--- src/rtl/delay_burst_responder_if.sv ---
// rtl/delay_burst_responder_if.sv - read (AR/R) and write (AW/W/B) channel bundle for the delay responder
interface delay_burst_responder_if;
    logic        ARVALID;
    logic        ARREADY;
    logic [15:0] IN;
    logic        RVALID;
    logic        RREADY;
    logic        RLAST;
    logic [8:0]  OUT;
    logic        AWVALID;
    logic        AWREADY;
    logic [11:0] AWIN;
    logic        WVALID;
    logic        WREADY;
    logic        WLAST;
    logic [7:0]  WDATA;
    logic        BVALID;
    logic        BREADY;
    logic [4:0]  BRESP;

    modport master (
        output ARVALID, IN, RREADY, AWVALID, AWIN, WVALID, WLAST, WDATA, BREADY,
        input  ARREADY, RVALID, RLAST, OUT, AWREADY, WREADY, BVALID, BRESP
    );

    modport slave (
        input  ARVALID, IN, RREADY, AWVALID, AWIN, WVALID, WLAST, WDATA, BREADY,
        output ARREADY, RVALID, RLAST, OUT, AWREADY, WREADY, BVALID, BRESP
    );
endinterface

--- src/rtl/delay_burst_responder.sv ---
// rtl/delay_burst_responder.sv - byte-store responder answering bursts after a programmable delay
module delay_burst_responder #(
    parameter int DEPTH  = 16,
    parameter int ADDR_W = 4
) (
    input  logic                    clk,
    input  logic                    rst,
    input  logic [4:0]              DELAY,
    delay_burst_responder_if.slave  bus,
    output logic                    RIDLE,
    output logic                    WIDLE,
    output logic                    RIDLE_prev,
    output logic                    WIDLE_prev
);
    typedef enum logic [1:0] {R_IDLE, R_WAIT, R_DATA} r_state_t;
    typedef enum logic [1:0] {W_IDLE, W_DATA, W_WAIT, W_RESP} w_state_t;

    logic [7:0] mem [DEPTH];

    r_state_t   r_state, r_next;
    logic [7:0] r_addr;
    logic [3:0] r_len;
    logic [3:0] r_beat;
    logic [4:0] r_cnt;
    logic       r_in_range;

    w_state_t   w_state, w_next;
    logic [7:0] w_addr;
    logic [3:0] w_id;
    logic [4:0] w_delay;
    logic [4:0] w_cnt;
    logic       w_err;
    logic       w_in_range;

    assign r_in_range = ({1'b0, r_addr} < 9'(DEPTH));
    assign w_in_range = ({1'b0, w_addr} < 9'(DEPTH));
    assign RIDLE      = (r_state == R_IDLE);
    assign WIDLE      = (w_state == W_IDLE);

    // Read beat is combinational from registered state, so it stays put while stalled
    always_comb begin
        r_next      = r_state;
        bus.ARREADY = 1'b0;
        bus.RVALID  = 1'b0;
        bus.RLAST   = 1'b0;
        bus.OUT     = 9'h000;
        case (r_state)
            R_IDLE: begin
                bus.ARREADY = 1'b1;
                if (bus.ARVALID) r_next = (DELAY == 5'd0) ? R_DATA : R_WAIT;
            end
            R_WAIT: begin
                if (r_cnt == 5'd1) r_next = R_DATA;
            end
            R_DATA: begin
                bus.RVALID = 1'b1;
                bus.RLAST  = (r_beat == r_len);
                bus.OUT    = {r_in_range ? mem[r_addr[ADDR_W-1:0]] : 8'h00, ~r_in_range};
                if (bus.RREADY && bus.RLAST) r_next = R_IDLE;
            end
            default: r_next = R_IDLE;
        endcase
    end

    always_ff @(posedge clk or negedge rst) begin
        if (!rst) begin
            r_state    <= R_IDLE;
            r_addr     <= 8'h00;
            r_len      <= 4'h0;
            r_beat     <= 4'h0;
            r_cnt      <= 5'd0;
            RIDLE_prev <= 1'b1;
        end else begin
            r_state    <= r_next;
            RIDLE_prev <= RIDLE;
            case (r_state)
                R_IDLE: if (bus.ARVALID) begin
                    r_addr <= bus.IN[11:4];
                    r_len  <= bus.IN[3:0];
                    r_beat <= 4'h0;
                    r_cnt  <= DELAY;
                end
                R_WAIT: r_cnt <= r_cnt - 5'd1;
                R_DATA: if (bus.RREADY) begin
                    r_addr <= r_addr + 8'd1;
                    r_beat <= r_beat + 4'd1;
                end
                default: ;
            endcase
        end
    end

    always_comb begin
        w_next      = w_state;
        bus.AWREADY = 1'b0;
        bus.WREADY  = 1'b0;
        bus.BVALID  = 1'b0;
        bus.BRESP   = 5'h00;
        case (w_state)
            W_IDLE: begin
                bus.AWREADY = 1'b1;
                if (bus.AWVALID) w_next = W_DATA;
            end
            W_DATA: begin
                bus.WREADY = 1'b1;
                if (bus.WVALID && bus.WLAST) w_next = (w_delay == 5'd0) ? W_RESP : W_WAIT;
            end
            W_WAIT: begin
                if (w_cnt == 5'd1) w_next = W_RESP;
            end
            W_RESP: begin
                bus.BVALID = 1'b1;
                bus.BRESP  = {w_id, w_err};
                if (bus.BREADY) w_next = W_IDLE;
            end
            default: w_next = W_IDLE;
        endcase
    end

    // Storage lives with the write side; reads sample it before this edge's write lands
    always_ff @(posedge clk or negedge rst) begin
        if (!rst) begin
            w_state    <= W_IDLE;
            w_addr     <= 8'h00;
            w_id       <= 4'h0;
            w_delay    <= 5'd0;
            w_cnt      <= 5'd0;
            w_err      <= 1'b0;
            WIDLE_prev <= 1'b1;
            for (int i = 0; i < DEPTH; i++) mem[i] <= 8'h00;
        end else begin
            w_state    <= w_next;
            WIDLE_prev <= WIDLE;
            case (w_state)
                W_IDLE: if (bus.AWVALID) begin
                    w_id    <= bus.AWIN[11:8];
                    w_addr  <= bus.AWIN[7:0];
                    w_delay <= DELAY;
                    w_err   <= 1'b0;
                end
                W_DATA: if (bus.WVALID) begin
                    if (w_in_range) mem[w_addr[ADDR_W-1:0]] <= bus.WDATA;
                    else            w_err <= 1'b1;
                    w_addr <= w_addr + 8'd1;
                    w_cnt  <= w_delay;
                end
                W_WAIT: w_cnt <= w_cnt - 5'd1;
                default: ;
            endcase
        end
    end
endmodule

--- src/flat_wrapper.sv ---
// flat-port wrapper written by rule: the top's interface ports become plain ports
module delay_burst_responder_flat 
#(
    parameter int DEPTH  = 16,
    parameter int ADDR_W = 4
)
  (clk, rst, DELAY, RIDLE, WIDLE, RIDLE_prev, WIDLE_prev, bus_ARVALID, bus_IN, bus_RREADY, bus_AWVALID, bus_AWIN, bus_WVALID, bus_WLAST, bus_WDATA, bus_BREADY, bus_ARREADY, bus_RVALID, bus_RLAST, bus_OUT, bus_AWREADY, bus_WREADY, bus_BVALID, bus_BRESP);
  delay_burst_responder_if bus_i ();
  input  logic clk;
  input  logic rst;
  input  logic [4:0] DELAY;
  output logic RIDLE;
  output logic WIDLE;
  output logic RIDLE_prev;
  output logic WIDLE_prev;
  input wire logic [$bits(bus_i.ARVALID)-1:0] bus_ARVALID;
  input wire logic [$bits(bus_i.IN)-1:0] bus_IN;
  input wire logic [$bits(bus_i.RREADY)-1:0] bus_RREADY;
  input wire logic [$bits(bus_i.AWVALID)-1:0] bus_AWVALID;
  input wire logic [$bits(bus_i.AWIN)-1:0] bus_AWIN;
  input wire logic [$bits(bus_i.WVALID)-1:0] bus_WVALID;
  input wire logic [$bits(bus_i.WLAST)-1:0] bus_WLAST;
  input wire logic [$bits(bus_i.WDATA)-1:0] bus_WDATA;
  input wire logic [$bits(bus_i.BREADY)-1:0] bus_BREADY;
  output wire logic [$bits(bus_i.ARREADY)-1:0] bus_ARREADY;
  output wire logic [$bits(bus_i.RVALID)-1:0] bus_RVALID;
  output wire logic [$bits(bus_i.RLAST)-1:0] bus_RLAST;
  output wire logic [$bits(bus_i.OUT)-1:0] bus_OUT;
  output wire logic [$bits(bus_i.AWREADY)-1:0] bus_AWREADY;
  output wire logic [$bits(bus_i.WREADY)-1:0] bus_WREADY;
  output wire logic [$bits(bus_i.BVALID)-1:0] bus_BVALID;
  output wire logic [$bits(bus_i.BRESP)-1:0] bus_BRESP;
  assign bus_i.ARVALID = bus_ARVALID;
  assign bus_i.IN = bus_IN;
  assign bus_i.RREADY = bus_RREADY;
  assign bus_i.AWVALID = bus_AWVALID;
  assign bus_i.AWIN = bus_AWIN;
  assign bus_i.WVALID = bus_WVALID;
  assign bus_i.WLAST = bus_WLAST;
  assign bus_i.WDATA = bus_WDATA;
  assign bus_i.BREADY = bus_BREADY;
  assign bus_ARREADY = bus_i.ARREADY;
  assign bus_RVALID = bus_i.RVALID;
  assign bus_RLAST = bus_i.RLAST;
  assign bus_OUT = bus_i.OUT;
  assign bus_AWREADY = bus_i.AWREADY;
  assign bus_WREADY = bus_i.WREADY;
  assign bus_BVALID = bus_i.BVALID;
  assign bus_BRESP = bus_i.BRESP;
  delay_burst_responder #(.DEPTH(DEPTH), .ADDR_W(ADDR_W)) u_core (.clk(clk), .rst(rst), .DELAY(DELAY), .bus(bus_i), .RIDLE(RIDLE), .WIDLE(WIDLE), .RIDLE_prev(RIDLE_prev), .WIDLE_prev(WIDLE_prev));
endmodule
--- config.mk ---
export PLATFORM = ihp-sg13g2
export DESIGN_NAME = delay_burst_responder_flat
export DESIGN_NICKNAME = d
export VERILOG_FILES = /design/src/rtl/delay_burst_responder_if.sv /design/src/rtl/delay_burst_responder.sv /design/src/flat_wrapper.sv
export SDC_FILE = /design/constraint.sdc
export NUM_CORES = 1
export LEC_CHECK = 0
export BUFFER_PORTS_ARGS = -buffer_cell sg13g2_buf_1
export CAP_MARGIN = 30
export CORE_UTILIZATION = 60
export DETAILED_ROUTE_END_ITERATION = 10
export MAX_ROUTING_LAYER = Metal4
export PLACE_DENSITY = 0.83
export SLEW_MARGIN = 20
export SYNTH_ARGS = -nofsm -noshare
export SYNTH_HDL_FRONTEND = slang
export SYNTH_SLANG_ARGS = --single-unit
--- constraint.sdc ---
create_clock -name clk -period 1.95 [get_ports clk]
set_clock_uncertainty 0.05 [all_clocks]
set_input_delay 0.0975 -clock clk [delete_from_list [all_inputs] [get_ports clk]]
set_output_delay 0.0975 -clock clk [all_outputs]
set_load 0.05 [all_outputs]
# Yosys cells after proc, flatten, opt, wreduce, memory -nomap -nowiden
# Cells that the tools add are included.
dict set report op_classes {
  n_eq_ne 18
  n_bitwise 3
  n_reduce_logical 21
  n_addsub 5
  n_mux 43
  magnitude_cmp 5
}
# cell count
set op_table {}
lappend op_table {{bitwise mux 128 bit} 1}
lappend op_table {{two-way mux 8 bit} 8}
lappend op_table {{binary-select mux 8 bit (select 4 bit)} 1}
lappend op_table {{demux 8 bit (select 4 bit)} 1}
lappend op_table {{one-hot mux 8 bit (2 select lines)} 2}
lappend op_table {{one-hot mux 5 bit (2 select lines)} 2}
lappend op_table {{adder 8 x 1 -> 8 bit (second input constant)} 2}
lappend op_table {{less-than comparator 8 x 5 -> 1 bit (second input constant)} 2}
lappend op_table {{two-way mux 2 bit} 8}
lappend op_table {{two-way mux 5 bit} 3}
lappend op_table {{inequality test 2 bit (second input constant)} 6}
lappend op_table {{AND reduction 3 bit} 4}
lappend op_table {{equality test 5 x 1 -> 1 bit (second input constant)} 2}
lappend op_table {{greater-or-equal comparator 5 bit (second input constant)} 2}
lappend op_table {{logical NOT 5 bit} 2}
lappend op_table {{two-way mux 1 bit} 10}
lappend op_table {{inverter 4 -> 5 bit} 2}
lappend op_table {{subtractor 5 x 1 -> 5 bit (second input constant)} 2}
lappend op_table {{two-way mux 9 bit} 1}
lappend op_table {{two-way mux 4 bit} 2}
lappend op_table {{inequality test 2 x 1 -> 1 bit (second input constant)} 4}
lappend op_table {{one-hot mux 2 bit (4 select lines)} 1}
lappend op_table {{one-hot mux 4 bit (2 select lines)} 1}
lappend op_table {{AND reduction 2 bit} 4}
lappend op_table {{other kinds (12)} 22}
dict set report word_totals {
  out_inout_bits 24
  regBits 178
  inputBits 49
}

# Logic depth before layout (Yosys ltp)
# Gate-level depths: netlist (run 1).
dict set report depth {
  depth_word 6
  depth_mapped 8
}

# Worst setup path after synthesis (run 1)
# No wires, ideal clock.
dict set report synth_path {
  path_kind {register to output}
  from {reg u_core.r_addr[0]}
  to {out bus_OUT[2]}
  n_path_buf 3
  path_slack_ns 0.610
  t_arrival_ns 1.193
  path_stages_with_launch 7
  required_ns 1.803
  path_cell_list {dfrbpq_1 buf_2 buf_4 buf_2 mux4_1 o21ai_1 a21oi_1}
}
dict set report synth_via {
  elab_chain_len 6
  elab_cells_between_ends 7
  classes_between {1 x order compare; 5 x mux; 1 x bitwise}
}
# element line
set synth_lines {}
lappend synth_lines {{start: declaration} delay_burst_responder.sv:21} ;# logic [7:0] r_addr;
lappend synth_lines {{start signal: assignment} delay_burst_responder.sv:78} ;# r_addr <= bus.IN[11:4];
lappend synth_lines {{start signal: assignment} delay_burst_responder.sv:85} ;# r_addr <= r_addr + 8'd1;
lappend synth_lines {{inverter 4 -> 5 bit (not written as such)} delay_burst_responder.sv:58} ;# bus.OUT = {r_in_range ? mem[r_addr[ADDR_W-1:0]] : 8'h00, ~r_in_range};
lappend synth_lines {{binary-select mux 8 bit (select 4 bit)} delay_burst_responder.sv:58}
lappend synth_lines {{two-way mux 8 bit (not written as such) (2 in series)} delay_burst_responder.sv:58}
lappend synth_lines {{two-way mux 8 bit *} delay_burst_responder.sv:58}
lappend synth_lines {{two-way mux 9 bit *} delay_burst_responder.sv:47} ;# case (r_state)
lappend synth_lines {{end: declaration} flat_wrapper.sv:28} ;# output wire logic [$bits(bus_i.OUT)-1:0] bus_OUT;
# Every way passes the cells marked *; elsewhere a longest branch is shown, timed or not. The select of a mux whose other input is x is not followed.

# Worst setup path after layout (run 1)
dict set report layout_path {
  from {reg u_core.r_addr[2]}
  to {out bus_OUT[5]}
}
# The elaborated chain is that of the path after synthesis.

==> results.cfg, run 1 <==
[route]
wl_metal4_mm = 1.89
drc = 0
postRouteWirelength_mm = 32.4
via_count = 6856
drt_iter0_markers = 581
wl_per_cell_um = 34.6
wl_metal3_mm = 13.0
via_per_inst = 7.32
dr.pass1.iters = 5
wirelength_metal2_mm = 17.5
antenna_left = 0
top_layer_used = Metal4

[sta]
finalSetupTns_ns = 0
hold_viol = 0
setup_viol = 0
tightest_slew_ns = 0.394
drv_slew = 0
fin_crit_sh = 0.941
grt_setup_unrepaired = false
slew-limit-headroom = 0.843
fmax_ghz = 0.545
fin_crit_ns = 1.83
drv_fanout = 1

[power]
power.switching_mw = 3.02
power.share.sequential = 0.480
power_density_nw_per_um2 = 657
vdd_drop_max_mv = 8.53
comb_power_share = 0.229
swShare = 0.240
p_clk_frac = 0.291
internal-power_mw = 9.55
p_leak_nw = 636

[floorplan]
coreArea_um2 = 26600
taps = 0
io_pins = 73
die_y_um = 199
rows = 43
die_w_um = 199
die_area_um2 = 39700
start_util = 0.609

[synthesis]
synthFlopType = dfrbpq_1
ys_types = 33
syn_inst = 740
yosys.area.top_type_share = 0.538
synth_top_cell_by_area = dfrbpq_1
yosysWarnings = 1
synth_seq_cells = 178
synth_area_um2 = 16200
synth_nets = 789
synthTopCellsByArea = dfrbpq_1 54%, mux2_1 17%, mux4_1 7.3%
synth-seq-area-share = 0.538
avgSynthCellArea_um2 = 21.9

[critical_path]
cp_data_required_time_ns = 1.80
startpoint_type = register
cp_cell_sequence = buf_1, mux4_1, mux2_1, o21ai_1, a21oi_1, buf_8
crit_type = reg2out
reg2reg_slack_ns = 0.16
reg2reg_depth = 5
worstReg2RegEnd = u_core.mem[52]
arrival_ns = 1.69
cp_slowest_cell = dfrbpq_1
cp_max_fo = 6
critPathMaxStageDelay_ns = 0.28
cp-end-kind = primary output
worstReg2RegStart = u_core.w_state[1]

[worst_hold_path]
hold_path_class = in2reg
holdPathStages = 3
hold_start = bus_AWVALID
min_to = u_core.w_state[0]

[global_routing]
grt_start_max_net_pins = 17
antenna_found_initial = 0
grt.overflow.total = 0
grt_pass1_vias = 6942
grt_pass1_wl_mm = 50.7
grt_use_total = 0.152

[flow_run]
maxCapViolCount = 0

[final_layout]
syn2layout_area_growth_pct = 18.1
drive_above_1_share = 0.0812
nets = 973
antenna_cells = 0
stdcell_area_um2 = 19100

[clock_tree]
clkSinkCount = 178
insertion_delay_ns = 0.37
htreeDepth = 5
path_clk_slew_ns = 0.03
numCtsBuffers = 49
cts_tree = done
clk_path_buf_depth = 3
clockRootBuffer = buf_8

[placement]
portBuffers = 68
place_area_um2 = 16800
hpwl_mm = 21.1
place_congestion = 0.676

[outcome]
outcome = complete, but fails checks
violations = fanout limit
[registers in the layout, summed over array words and instances (netlist names)]
signal	cells
u_core.w_err	1
u_core.w_addr	8
u_core.r_cnt	5
u_core.w_state	2
u_core.w_delay	5
u_core.w_cnt	5
u_core.WIDLE_prev	1
u_core.r_state	2
u_core.w_id	4
u_core.r_addr	8
u_core.mem	128
u_core.r_len	4
u_core.r_beat	4
u_core.RIDLE_prev	1
[through the flow]
step	util	cells	power, mW	hold slack, ns	worst slack (ns)
final	0.719	936	12.6	0.0346	0.115
after global routing	0.719	936	12.9	0.0507	0.00263
after CTS	0.719	936	12.5	0.00672	0.00159
after detailed placement	0.633	830	8.77	0.237	0.155
after global placement	0.633	830	8.64	0.234	0.223
after floorplan	-	740	8.21	0.145	0.610
[synth_stat cells, types with 6 or more instances]
cell type / number
a21oi_1: 23
a22oi_1: 14
and2_1: 20
buf_1: 40
buf_2: 28
buf_4: 10
dfrbpq_1: 178
inv_1: 23
mux2_1: 152
mux4_1: 31
nand2_1: 18
nand2b_1: 26
nand3_1: 12
nand3b_1: 6
nand4_1: 6
nor2_1: 20
nor2b_1: 9
nor3_1: 13
nor4_1: 10
o21ai_1: 61
or2_1: 6
xnor2_1: 7
[cell type report]
cell class	instances	area (um^2)
Sequential cell	178	8720
Fill cell	1004	7470
Multi-Input combinational cell	458	6620
Timing Repair Buffer	213	2090
Clock buffer	49	1500
Inverter	24	132
Clock inverter	14	76.2
[worst max-delay path: cells and delay by family, from the launching register on]
| family | cells | cell delay, ns |
|---|---|---|
| AOI/OAI and AO/OA | 2 | 0.25 |
| buffers and inverters | 2 | 0.37 |
| DFF | 1 | 0.28 |
| muxes | 2 | 0.41 |
[placed cells by master (no fill, tap or decap), drive strengths merged, types with 6 or more instances in the layout]
master	netlist	layout
buf	80	219
dfrbpq	178	178
mux2	152	152
o21ai	61	61
dlygate4sd3	0	43
inv	24	38
mux4	31	31
nand2b	26	26
a21oi	23	23
nor2	21	21
and2	20	20
nand2	18	18
nor3	18	18
a22oi	14	14
nand3	12	12
nor4	12	12
nor2b	10	10
xnor2	7	7
or2	6	6
nand4	6	6
nand3b	6	6
[worst max path at each step]
stage,startpoint,endpoint,slack [ns],cells after the start
floorplan,u_core.r_addr[0],bus_OUT[2],0.61,6
global placement,u_core.w_state[1],u_core.mem[48],0.22,5
detailed placement,u_core.w_state[1],u_core.mem[52],0.16,5
CTS,u_core.r_addr[0],bus_OUT[8],0.002,6
global route,u_core.r_addr[0],bus_OUT[1],0.003,6
finish,u_core.r_addr[2],bus_OUT[5],0.12,6
[cells by family after synthesis]
logic type	count (synthesis)	share of synthesized area
mux	183	0.243
xor+xnor	7	0.00627
buf+inv	104	0.0536
compound gates	108	0.0648
simple gates	160	0.0941
flops	178	0.538
[what timing repair did]
action                                  4_1_cts  5_1_grt
hold buffers                                 43        0
resized for setup                             1        3
setup buffers                                 0        0
endpoints found under the hold margin        59        0
endpoints found under the setup margin        2        3
[power groups by stage]
stage | clock [mW] | sequential, mW | combinational, mW
6_report | 3.66 | 6.03 | 2.87
5_1_grt | 3.81 | 6.08 | 3.05
4_1_cts | 3.66 | 6.03 | 2.83
3_5_place_dp | 0 | 6.06 | 2.71
3_3_place_gp | 0 | 6.03 | 2.61
2_1_floorplan | 0 | 5.86 | 2.35
[routing by layer]
metal / global-route usage / vias up
Metal1: - / 3208
Metal3: 0.155 / 325
Metal5: - / -
Metal2: 0.297 / 3323
Metal4: 0.00457 / 0
Power figures use the tool's default switching activity.
==> inputs of run 2 (changes only) <==
CORE_ASPECT_RATIO = 1.2   (was default)
==> run 2 against run 1 <==
  * Register-to-register slack better by 0.16 ns
  * Global-route usage is 0.63 points lower
  * First-iteration DRC count is 26% lower
  * Total power is 0.51% lower
  * Combinational power is 1% lower
  * Critical endpoint is now bus_OUT[6]
  * Maximum frequency is 1.2% higher
  * Sequential share of layout area is 0.10 points higher
  * The flow still finishes with violations (fanout limit)
  * Non-clock buffer count is 5 lower
  * Die area is 0.12% higher
  * Routed wire length is 5.4% lower
  * Largest power group unchanged
==> results.cfg, run 2 (synthesis gave the netlist of run 1 again) <==
[floorplan]
start_util = 0.609
coreArea_um2 = 26600
die_w_um = 185
die_area_um2 = 39800
io_pins = 73
rows = 47
taps = 0
die_y_um = 215

[final_layout]
seq_area_um2 = 8720
fillers = 991
reg_top3 = u_core.mem x128, u_core.r_addr x8, u_core.w_addr x8
multiInputGateArea_um2 = 6620
antenna_cells = 0
utilization = 0.718
largest_register = u_core.mem
final_common_cell = dfrbpq_1
syn2layout_area_growth_pct = 17.8
layout_common_cells = 178 x dfrbpq_1, 152 x mux2_1, 151 x buf_1
nets = 968
drive_above_1_share = 0.0784
largest_register_ffs = 128

[placement]
hpwl_mm = 21.3
portBuffers = 68
place_congestion = 0.685

[clock_tree]
path_clk_slew_ns = 0.03
clkSinkCount = 178
cts_resized = 0
cts_tree = done
clk_path_buf_depth = 3
clockRootBuffer = buf_8
numCtsBuffers = 49
insertion_delay_ns = 0.37
postCtsSetupBuffers = 0
htreeDepth = 5

[sta]
fin_crit_sh = 0.930
hold_slack_ns = 0.0660
slew-limit-headroom = 0.808
drv_slew = 0
fin_crit_ns = 1.81
tightest_slew_ns = 0.482
drv_fanout = 1
hold_viol = 0
grt_setup_unrepaired = false
fmax_ghz = 0.551
setup_viol = 0
finalSetupTns_ns = 0

[route]
dr.pass1.iters = 5
wl_per_cell_um = 32.9
postRouteWirelength_mm = 30.7
via_per_inst = 7.05
drc = 0
antenna_left = 0
via_count = 6565
drt_iter0_markers = 428
wirelength_metal2_mm = 16.9
wl_metal3_mm = 12.3
wl_metal4_mm = 1.41

[critical_path]
worstReg2RegStart = u_core.w_addr[7]
arrival_ns = 1.67
reg2reg_slack_ns = 0.32
cp-end-kind = primary output
startpoint = u_core.r_addr[5]
startpoint_type = register
cp_max_fo = 6
cp_data_required_time_ns = 1.80
crit_type = reg2out

[outcome]
outcome = complete, but fails checks
violations = fanout limit

[global_routing]
metal2_usage = 0.283
use_metal4 = 0.00755
grt_start_max_net_pins = 17
busiest_layer = Metal2
grt_pass1_wl_mm = 48.8
use_metal3 = 0.148
antenna_found_initial = 0
grt_use_total = 0.146
grt.overflow.total = 0
grt_pass1_vias = 6878

[worst_hold_path]
hold_path_class = in2async

[power]
vdd_drop_max_mv = 6.72
p_leak_nw = 645
power_density_nw_per_um2 = 655

[flow_run]
maxCapViolCount = 0
run 2: worst max-delay path, cell delays in order, from the launching register on:
cell	delay, ns
dfrbpq_1	0.21
nor4_1	0.25
and2_1	0.24
buf_1	0.16
o21ai_1	0.07
a21oi_1	0.13
buf_1	0.24
run 2: what timing repair did:
action                                  4_1_cts  5_1_grt
hold buffers                                 43        0
endpoints found under the setup margin        0        0
hold endpoints to repair                     67        0
run 2: area by class of cell:
cell class,count,area share
sequential,178,0.457
timing repair buffer,208,0.107
inverter,24,0.00694
multi-input combinational,458,0.346
clock buffer,49,0.0788
clock inverter,14,0.00399
run 2: routing by layer:
layer / share of wire / vias up
Metal1: - / 3183
Metal5: 0 / -
Metal4: 0.046 / 0
Metal3: 0.40 / 213
Metal2: 0.55 / 3169
run 2: power by group:
group | total [mW] | internal, mW | switching, mW
Combinational | 2.83 | 1.41 | 1.42
Clock | 3.66 | 2.46 | 1.20
Sequential | 6.01 | 5.68 | 0.332
Total | 12.5 | 9.54 | 2.96
run 2: path summary, 6_finish.rpt:
path,depth (start not counted),endpoint
max,6,bus_OUT[6]
max in group asynchronous,4,u_core.mem[65]
min,1,u_core.WIDLE_prev
min reg2reg,2,u_core.w_delay[0]
min in group clk,5,u_core.w_state[0]
max reg2reg,4,u_core.mem[98]
run 2: metrics by stage:
stage / total power [mW] / setup WS, ns / instances / cell area [um^2]
final: 12.5 / 0.137 / 931 / 19100
after global routing: 12.9 / 0.00695 / 931 / 19100
after CTS: 12.5 / 0.129 / 931 / 19100
after detailed placement: 8.76 / 0.352 / 825 / 16800
after global placement: 8.62 / 0.420 / 825 / 16800
after floorplan: 8.21 / 0.610 / 740 / 16200
==> inputs of run 3 (changes only) <==
CTS_BUF_LIST = sg13g2_buf_4 sg13g2_buf_8   (was default)
==> run 3 against run 2 <==
  * The flow still finishes with violations (fanout limit)
  * Sequential share of layout area rose by 1.1 points
  * Critical path depth did not move
  * Flip-flop and latch count unchanged
  * Clock power fell by 20%
  * Routed wire length decreased by 2.3%
  * Total power decreased by 5.8%
  * Sequential power barely moved
  * Worst setup slack better by 0.066 ns
  * Register-to-register slack about the same
  * First-iteration DRC count is 0.23% higher
  * Critical path type unchanged
  * Largest cell class unchanged
  * Largest power group unchanged
  * Highest routed layer unchanged
==> results.cfg, run 3 (synthesis gave the netlist of run 1 again) <==
[outcome]
outcome = complete, but fails checks
violations = fanout limit

[final_layout]
largest_register_ffs = 128
utilization = 0.701
layout_common_cells = 178 x dfrbpq_1, 152 x mux2_1, 151 x buf_1
reg_top3 = u_core.mem x128, u_core.r_addr x8, u_core.w_addr x8
final_common_cell = dfrbpq_1
largest_register = u_core.mem
syn2layout_area_growth_pct = 15.1
nets = 962
antenna_cells = 0
drive_above_1_share = 0.0789

[flow_run]
maxCapViolCount = 0

[critical_path]
startpoint_type = register
cp-end-kind = primary output
crit_type = reg2out
cp_max_fo = 6
cp_data_required_time_ns = 1.80
arrival_ns = 1.60

[worst_hold_path]
hold_path_class = in2reg

[clock_tree]
cts_tree = done
path_clk_slew_ns = 0.03
clk_path_buf_depth = 3
cts_resized = 0
clkSinkCount = 178
htreeDepth = 5
insertion_delay_ns = 0.31
numCtsBuffers = 49
clockRootBuffer = buf_8

[sta]
fin_crit_sh = 0.896
fmax_ghz = 0.572
fin_crit_ns = 1.75
tightest_slew_ns = 0.462
drv_slew = 0
drv_fanout = 1
slew-limit-headroom = 0.816
finalSetupTns_ns = 0
hold_viol = 0
setup_viol = 0
hold_slack_ns = 0.0212
grt_setup_unrepaired = false

[global_routing]
grt.overflow.total = 0
grt_use_total = 0.144
grt_pass1_vias = 6816
grt_start_max_net_pins = 17
grt_pass1_wl_mm = 47.9
antenna_found_initial = 0

[route]
drc = 0
dr.pass1.iters = 5
wirelength_metal2_mm = 16.6
via_per_inst = 7.03
wl_per_cell_um = 32.4
postRouteWirelength_mm = 30.0
via_count = 6501
wl_metal3_mm = 12.3
drt_iter0_markers = 429
wl_metal4_mm = 1.06
antenna_left = 0

[floorplan]
die_area_um2 = 39800
taps = 0
rows = 47
start_util = 0.609
coreArea_um2 = 26600
die_y_um = 215
die_w_um = 185
io_pins = 73

[placement]
portBuffers = 68
hpwl_mm = 21.3
place_congestion = 0.685

[power]
power_density_nw_per_um2 = 632
p_leak_nw = 651
vdd_drop_max_mv = 6.61
power.total_mw = 11.8
==> run 3: cell types whose count changed in the layout (fill, tap and decap cells not counted), sizes merged <==
cell,delta
dlygate4sd3,-6
==> run 3: layout make-up <==
| class | count | area, um^2 |
|---|---|---|
| clock buffer | 49 | 1160 |
| clock inverter | 14 | 76.2 |
| fill | 1062 | 7960 |
| inverter | 24 | 132 |
| multi-input combinational | 458 | 6620 |
| sequential | 178 | 8720 |
| timing repair buffer | 202 | 1950 |
==> run 3: stage by stage <==
step	setup WS [ns]	std cells	cell area, um^2
6_report	0.203	925	18600
5_1_grt	0.0682	925	18600
4_1_cts	0.200	925	18600
3_5_place_dp	0.352	825	16800
3_3_place_gp	0.420	825	16800
2_1_floorplan	0.610	740	16200
==> run 3: path summary, 6_finish.rpt <==
kind	start	endpoint	slack (ns)	cells past startpoint
max reg2reg	u_core.w_addr[7]	u_core.mem[127]	0.31	5
max	u_core.r_addr[5]	bus_OUT[6]	0.20	6
min	bus_AWIN[7]	u_core.w_addr[7]	0.02	4
min in group asynchronous	rst	u_core.WIDLE_prev	0.11	1
min reg2reg	u_core.w_err	u_core.w_err	0.25	2
max in group asynchronous	rst	u_core.mem[65]	1.07	4
==> run 3: worst max-delay path, stage by stage, from the launching register on <==
cell      delay [ns]
dfrbpq_1        0.21
nor4_1          0.25
and2_1          0.24
buf_1           0.15
o21ai_1         0.06
a21oi_1         0.14
buf_1           0.24
==> run 3: per-layer routing <==
metal,track usage,share of wire
Metal2,0.278,0.55
Metal3,0.147,0.41
Metal4,0.00541,0.035
Metal5,-,0
==> run 3: report_power, final <==
group	total [mW]	internal, mW	switching [mW]
sequential	6.02	5.68	0.335
combinational	2.82	1.40	1.41
clock	2.94	1.86	1.08
total	11.8	8.94	2.83
==> run 3: what timing repair did <==
| action | in CTS | in global routing |
|---|---|---|
| setup endpoints to repair | 0 | 0 |
| hold endpoints to repair | 45 | 0 |
| hold buffers | 37 | 0 |
| setup buffers | 0 | 0 |
